===== config.mk =====
export PLATFORM = asap7
export DESIGN_NAME = shift_seq_ctrl
export DESIGN_NICKNAME = d
export VERILOG_FILES = /design/src/rtl/shift_seq_ctrl.sv
export SDC_FILE = /design/constraint.sdc
export NUM_CORES = 1
export LEC_CHECK = 0
export ABC_CLOCK_PERIOD_IN_PS = 250
export BUFFER_PORTS_ARGS = -buffer_cell BUFx2_ASAP7_75t_R
export CAP_MARGIN = 10
export CORE_ASPECT_RATIO = 2
export CORE_UTILIZATION = 45
export CORNER = BC
export CTS_BUF_LIST = BUFx4_ASAP7_75t_R
export CTS_CLUSTER_SIZE = 28
export DETAILED_ROUTE_END_ITERATION = 6
export PLACE_DENSITY = 0.77
export SYNTH_ARGS = -nofsm -noshare
export SYNTH_HDL_FRONTEND = slang
export SYNTH_SLANG_ARGS = --single-unit

===== constraint.sdc =====
# times in ps, capacitances in fF
create_clock -name clk -period 250 [get_ports clk]
set_input_delay 50 -clock clk [delete_from_list [all_inputs] [get_ports clk]]
set_output_delay 50 -clock clk [all_outputs]
set_load 0.5 [all_outputs]

===== src/rtl/shift_seq_ctrl.sv =====
// shift_seq_ctrl: bit-serial shift sequencer for the MIPS shift path.
// Accepts a shift request, selects the amount source (shamt or rs),
// loads the operand and shifts it one bit per cycle, then pulses done.
//
// Build option: define SHIFT_ROTATE_EN to make op=11 a rotate right.
// Without it, op=11 behaves as SRL and no rotate feedback is built.
//
// state  | meaning
// -------+--------------------------------------------------------------
// IDLE   | waiting for start; op and shift_src captured on acceptance
// LOAD   | operand and selected amount loaded; zero amount skips SHIFT
// SHIFT  | one bit shifted and count decremented per cycle
// DONE   | done pulsed for one cycle; result valid and then held
//
// DATA_W must equal 2**AMT_W so that every amount 0..DATA_W-1 is reachable.

module shift_seq_ctrl #(
    parameter int DATA_W = 32,
    parameter int AMT_W  = 5
) (
    input  logic              clk,
    input  logic              reset_n,
    input  logic              start,
    input  logic [1:0]        op,
    input  logic              shift_src,
    input  logic [AMT_W-1:0]  shamt,
    input  logic [DATA_W-1:0] rs_amt,
    input  logic [DATA_W-1:0] data_in,
    output logic              sel_shift_src,
    output logic              busy,
    output logic              done,
    output logic [DATA_W-1:0] result
);

    typedef enum logic [1:0] {
        S_IDLE  = 2'b00,
        S_LOAD  = 2'b01,
        S_SHIFT = 2'b10,
        S_DONE  = 2'b11
    } state_t;

    localparam logic [1:0] OP_SLL = 2'b00;
    localparam logic [1:0] OP_SRL = 2'b01;
    localparam logic [1:0] OP_SRA = 2'b10;
    localparam logic [1:0] OP_ROR = 2'b11;

    localparam logic [AMT_W-1:0] CNT_ZERO = '0;
    localparam logic [AMT_W-1:0] CNT_ONE  = {{(AMT_W-1){1'b0}}, 1'b1};

    state_t              state_q, state_d;
    logic [1:0]          op_q, op_d;
    logic                src_q, src_d;
    logic [DATA_W-1:0]   result_q, result_d;
    logic [AMT_W-1:0]    count_q, count_d;
    logic                busy_q, busy_d;
    logic                done_q, done_d;

    logic [AMT_W-1:0]    amt_sel;
    logic [DATA_W-1:0]   shifted;

    // Only the low AMT_W bits of the register amount are meaningful.
    logic                unused_rs_hi;
    assign unused_rs_hi = ^rs_amt[DATA_W-1:AMT_W];

    // Amount mux follows the captured source select, which is already
    // stable by the time LOAD samples through it.
    always_comb begin
        amt_sel = src_q ? rs_amt[AMT_W-1:0] : shamt;
    end

    // One-bit step of the current operation applied to the result register.
    always_comb begin
        shifted = {1'b0, result_q[DATA_W-1:1]};
        case (op_q)
            OP_SLL: shifted = {result_q[DATA_W-2:0], 1'b0};
            OP_SRL: shifted = {1'b0, result_q[DATA_W-1:1]};
            OP_SRA: shifted = {result_q[DATA_W-1], result_q[DATA_W-1:1]};
            OP_ROR: begin
`ifdef SHIFT_ROTATE_EN
                shifted = {result_q[0], result_q[DATA_W-1:1]};
`else
                shifted = {1'b0, result_q[DATA_W-1:1]};
`endif
            end
            default: shifted = {1'b0, result_q[DATA_W-1:1]};
        endcase
    end

    // Next-state and next-register values; outputs are registered from these.
    always_comb begin
        state_d  = state_q;
        op_d     = op_q;
        src_d    = src_q;
        result_d = result_q;
        count_d  = count_q;

        case (state_q)
            S_IDLE: begin
                if (start) begin
                    op_d    = op;
                    src_d   = shift_src;
                    state_d = S_LOAD;
                end
            end
            S_LOAD: begin
                result_d = data_in;
                count_d  = amt_sel;
                state_d  = (amt_sel != CNT_ZERO) ? S_SHIFT : S_DONE;
            end
            S_SHIFT: begin
                result_d = shifted;
                count_d  = count_q - CNT_ONE;
                if (count_q == CNT_ONE) begin
                    state_d = S_DONE;
                end
            end
            S_DONE: begin
                state_d = S_IDLE;
            end
            default: begin
                state_d = S_IDLE;
            end
        endcase

        busy_d = (state_d != S_IDLE);
        done_d = (state_d == S_DONE);
    end

    // State register; reset aborts any operation in flight.
    always_ff @(posedge clk) begin
        if (!reset_n) begin
            state_q <= S_IDLE;
        end else begin
            state_q <= state_d;
        end
    end

    // Datapath and output registers.
    always_ff @(posedge clk) begin
        if (!reset_n) begin
            op_q     <= OP_SLL;
            src_q    <= 1'b0;
            result_q <= '0;
            count_q  <= '0;
            busy_q   <= 1'b0;
            done_q   <= 1'b0;
        end else begin
            op_q     <= op_d;
            src_q    <= src_d;
            result_q <= result_d;
            count_q  <= count_d;
            busy_q   <= busy_d;
            done_q   <= done_d;
        end
    end

    assign sel_shift_src = src_q;
    assign busy          = busy_q;
    assign done          = done_q;
    assign result        = result_q;

endmodule


# Yosys cells after proc, flatten, opt, wreduce, memory -nomap -nowiden
# Index checks and enable logic that the tools add are counted.
dict set report totals {
  ff_bits 44
  latchBits 0
  mem_bits_rw 0
  rom_bits 0
  input_bits 75
  out_inout_bits 35
  word_cells 34
  mem_count 0
}
dict set report op_classes {
  add_sub_neg 1
  multipliers 0
  div 0
  magnitude_cmp 0
  n_eq_ne 9
  shift 0
  muxes 8
  bitwise 0
  reduce_logical 8
}
# cell n
set ops {}
lappend ops {{one-hot mux 32 bit (3 select lines)} 1}
lappend ops {{one-hot mux 32 bit (2 select lines)} 1}
lappend ops {{== test 2 bit, second input constant} 5}
lappend ops {{one-hot mux 5 bit (2 select lines)} 1}
lappend ops {{one-hot mux 2 bit (4 select lines)} 1}
lappend ops {{== test 5 x 1 -> 1 bit, second input constant} 1}
lappend ops {{2-to-1 mux 5 bit} 1}
lappend ops {{nonzero test 5 bit} 1}
lappend ops {{subtractor 5 x 1 -> 5 bit, second input constant} 1}
lappend ops {{== test 2 x 1 -> 1 bit, second input constant} 2}
lappend ops {{zero test 2 bit} 2}
lappend ops {{2-to-1 mux 2 bit} 2}
lappend ops {{AND reduction 2 bit} 2}
lappend ops {{nonzero test 2 bit} 2}
lappend ops {{!= test 2 bit, second input constant} 1}
lappend ops {{OR reduction 2 bit} 1}
lappend ops {{2-to-1 mux 1 bit} 1}

# Logic depth before layout (Yosys ltp)
dict set report depth {
  depth_word 5
  ltp_mapped 6
}

# Worst setup path after synthesis
# Ideal clock, no wire load.
dict set report synth_path {
  kind {reg2reg}
  start {register src_q, in the netlist sel_shift_src}
  end {register state_q[0]}
  setup_time_ps 15.1
  t_arrival_ps 138.9
  t_required_ps 234.9
  slack_ps 95.9
  stages_incl_launch_ff 6
  n_path_buf 1
  path_cell_list {DFFHQNx1 BUFx3 AND2x2 AOI21x1 AND4x1 OA31x2}
}
dict set report synth_via {
  elab_chain_len 4
}
# item line_no
set synth_lines {}
lappend synth_lines {{from (decl)} 52} ;# logic src_q, src_d;
lappend synth_lines {{from (signal assigned)} 149} ;# src_q <= src_d;
lappend synth_lines {{2-to-1 mux 5 bit} 68} ;# amt_sel = src_q ? rs_amt[AMT_W-1:0] : shamt;
lappend synth_lines {{nonzero test 5 bit} 108} ;# state_d = (amt_sel != CNT_ZERO) ? S_SHIFT : S_DONE;
lappend synth_lines {{2-to-1 mux 1 bit} 108}
lappend synth_lines {{one-hot mux 2 bit (4 select lines)} 97} ;# case (state_q)
lappend synth_lines {{to (signal assigned)} 134} ;# state_q <= state_d;
lappend synth_lines {{to (decl)} 50} ;# state_t state_q, state_d;
# Every way passes these cells.
# A chain may end at the register's enable or synchronous reset.

# Worst setup path in the final report
dict set report layout_path {
  start {register src_q, in the netlist sel_shift_src}
  end {output sel_shift_src}
}
# item line_no
set layout_lines {}
lappend layout_lines {{to (decl)} 29} ;# output logic sel_shift_src,
# No word-level cell between the ends.

==> results.py <==
metrics = {
    "global_routing": {
        "grt_max_degree": 45,
        "global_route_wire_length_before_repair_um": 1500,
        "grt_pass1_vias": 3419,
        "grt.m3_usage": 0.175,
        "grt.total_usage": 0.0834,
        "globalRoutem4Util": 0.0395,
        "m2_usage": 0.158,
        "grt_busiest_layer": "M3",
        "globalRouteOverflowTotal": 0,
    },
    "routing": {
        "finalWirelength_um": 923,
        "detailroute.via_count": 3460,
        "drtPass1Iterations": 4,
        "detail_route.vias_per_cell": 6.49,
        "antenna_left": 0,
        "detailroute.wirelength.m3_um": 462,
        "routedWlPerCell_um": 1.73,
        "drtIter0Drc": 71,
        "m4_length_um": 110,
        "routedLengthm2_um": 300,
        "drt_drc_violations_left": 0,
    },
    "logic_synthesis": {
        "synth_seq_area_share": 0.297,
        "synth.top_cell.area_share": 0.297,
        "synth_nets": 438,
        "synth.avg_cell_area_um2": 0.119,
        "netlist_top_cells_area": "DFFHQNx1_ASAP7_75t_R (30%), OA21x2_ASAP7_75t_R (9.0%), OA211x2_ASAP7_75t_R (8.4%)",
        "synth.distinct_cells": 29,
        "netlist_area_um2": 43.2,
        "synth_warnings": 1,
        "netlist.top_cell.by_area": "DFFHQNx1_ASAP7_75t_R",
        "ys_ff_latch": 44,
        "synth_cells": 363,
    },
    "die": {
        "die_x_um": 8.93,
        "die_h_um": 15.9,
        "start_util": 0.457,
        "std_cell_rows": 51,
        "number_of_top_level_pins": 110,
        "design.core.area_um2": 94.4,
        "die_area_um2": 142,
    },
    "pwr": {
        "p_leak_nw": 30.6,
        "finalPower_w": 0.000942,
        "power_density_nw_per_um2": 18400,
        "maximum_resistive_drop_on_vdd_v": 0.00439,
    },
    "clocking": {
        "clock_tree.buffer_depth": 2,
        "clkLatencyLatePin_ps": 45,
        "tritoncts": "done",
        "clkSlewWorstSetupHoldPaths_ps": 23,
        "cts_htree_levels": 2,
        "numCtsBuffers": 5,
        "root_buffer": "BUFx4_ASAP7_75t_R",
        "cts.repair_timing.setup_buffer_count": 0,
        "cts_resizes": 0,
        "cts_hold_buffers": 0,
        "cts_sinks": 44,
    },
    "hold_path": {
        "path_category_of_the_worst_min_delay_check": "in -> reg",
        "worst_hold_startpoint": "data_in[10]",
        "hold_path_depth": 2,
    },
    "cells_and_area": {
        "layout_commonest_cell": "BUFx2_ASAP7_75t_R",
        "postLayoutCellArea_um2": 51.0,
        "layout_common_cells": "BUFx2_ASAP7_75t_R (82), INVx1_ASAP7_75t_R (49), DFFHQNx1_ASAP7_75t_R (44)",
        "fillCellCount": 540,
        "insertedDiodeCount": 0,
        "final_net_count": 505,
        "post_layout_nonfiller_instances": 533,
        "layout-area-overhead-vs-synth_pct": 18.2,
        "post_route_cells_drive_above_1_share": 0.448,
    },
    "sta": {
        "setup_violations": 0,
        "slew_viol_final": 0,
        "setup_total_negative_slack_ps": 0,
        "timing.clock.skew_ps": 3.74,
        "grt_setup_unrepaired": "no",
        "period_share": 0.827,
        "clock.fmax_ghz": 4.84,
        "worst_slew_pin_slew_ps": 132,
        "final.min_clock_period_ps": 207,
        "final-hold-violation-count": 0,
        "worst_slew_margin_rel": 0.587,
    },
    "worst_setup_path": {
        "worstSetupStartpointType": "flop",
        "crit_start": "sel_shift_src$_SDFFE_PN0P_",
        "end_kind": "output pin",
        "worstReg2RegStart": "state_q[0]$_SDFF_PN0_",
        "criticalPathCategory": "reg -> out",
        "crit_arrival_ps": 157,
        "cp.required_ps": 200,
        "timing.reg2reg.worst_path_depth": 5,
        "crit_path_max_fanout": 13,
    },
    "place": {
        "dpl_cell_area_um2": 50.3,
        "dpl.hpwl_um": 672,
        "dpl.cell_count": 525,
        "routabilityCongestion": 0.525,
        "buffer_ports.inserted": 82,
    },
    "status": {
        "outcome": "completed",
    },
    "flow_run": {
        "maximum_capacitance_violations": 0,
    },
}
==> state kept, by name, summed over array words and instances, names as in the netlist <==
signal,flops
sel_shift_src,1
result,32
done,1
state_q,2
busy,1
count_q,5
op_q,2
==> final timing paths <==
| check | to | slack [ps] |
|---|---|---|
| max | sel_shift_src | 43 |
| min | result[10]$_SDFFE_PN0P_ | 17 |
| max reg2reg | result[1]$_SDFFE_PN0P_ | 45 |
| min reg2reg | result[0]$_SDFFE_PN0P_ | 44 |
==> layer usage <==
metal | vias to the layer above | share of wire
M5 | 0 | 0.054
M4 | 42 | 0.12
M7 | - | 0
M6 | 0 | 0
M3 | 227 | 0.50
M1 | 1382 | -
M2 | 1809 | 0.33
==> synth_stat cells, drive strengths merged <==
| library cell | number |
|---|---|
| AND5 | 1 |
| OAI21 | 1 |
| AOI211 | 14 |
| NAND2 | 33 |
| OR3 | 5 |
| OAI22 | 6 |
| XNOR2 | 3 |
| AO32 | 2 |
| DFFHQN | 44 |
| OR2 | 3 |
| AND4 | 7 |
| OA21 | 38 |
| AND2 | 11 |
| AO21 | 14 |
| AND3 | 37 |
| AOI21 | 23 |
| XOR2 | 2 |
| OA31 | 1 |
| INV | 50 |
| BUF | 33 |
| NOR2 | 4 |
| OA211 | 31 |
==> cell families after synthesis <==
kind of cell / after synthesis / share of synthesized area
AND/OR/NAND/NOR: 101 / 0.211
buffers and inverters: 83 / 0.119
AO/OA/AOI/OAI: 130 / 0.354
XOR/XNOR: 5 / 0.0189
flip-flops: 44 / 0.297
==> worst max-delay path, cell delays in order, from the launching register on <==
cell	delay, ps
DFFHQNx1_ASAP7_75t_R	71
INVx1_ASAP7_75t_R	22
BUFx2_ASAP7_75t_R	19
==> per-stage QoR <==
stage / setup WS (ps) / hold WS [ps] / utilization
after floorplan: 95.9 / 41.4 / -
after global placement: 46.6 / 43.8 / 0.533
after detailed placement: 46.2 / 43.7 / 0.533
after CTS: 43.4 / 17.5 / 0.541
after global routing: 37.5 / 16.4 / 0.541
final: 43.2 / 17.2 / 0.541
==> where the power goes <==
part | leakage (nW) | internal (W) | total (W) | switching, W
clock network | 0.544 | 0.0000551 | 0.000154 | 0.0000993
logic | 22.9 | 0.000219 | 0.000402 | 0.000183
registers | 7.14 | 0.000328 | 0.000386 | 0.0000574
total | 30.6 | 0.000602 | 0.000942 | 0.000339
==> cell type report <==
type	instances	area (um^2)	area share
multi-input combinational	236	25.2	0.494
sequential	44	12.8	0.251
timing repair buffer	93	7.06	0.138
tap	102	2.97	0.0583
inverter	50	2.23	0.0437
clock buffer	5	0.510	0.0100
clock inverter	3	0.233	0.00457
No activity file was read; power rests on OpenSTA's default activity.
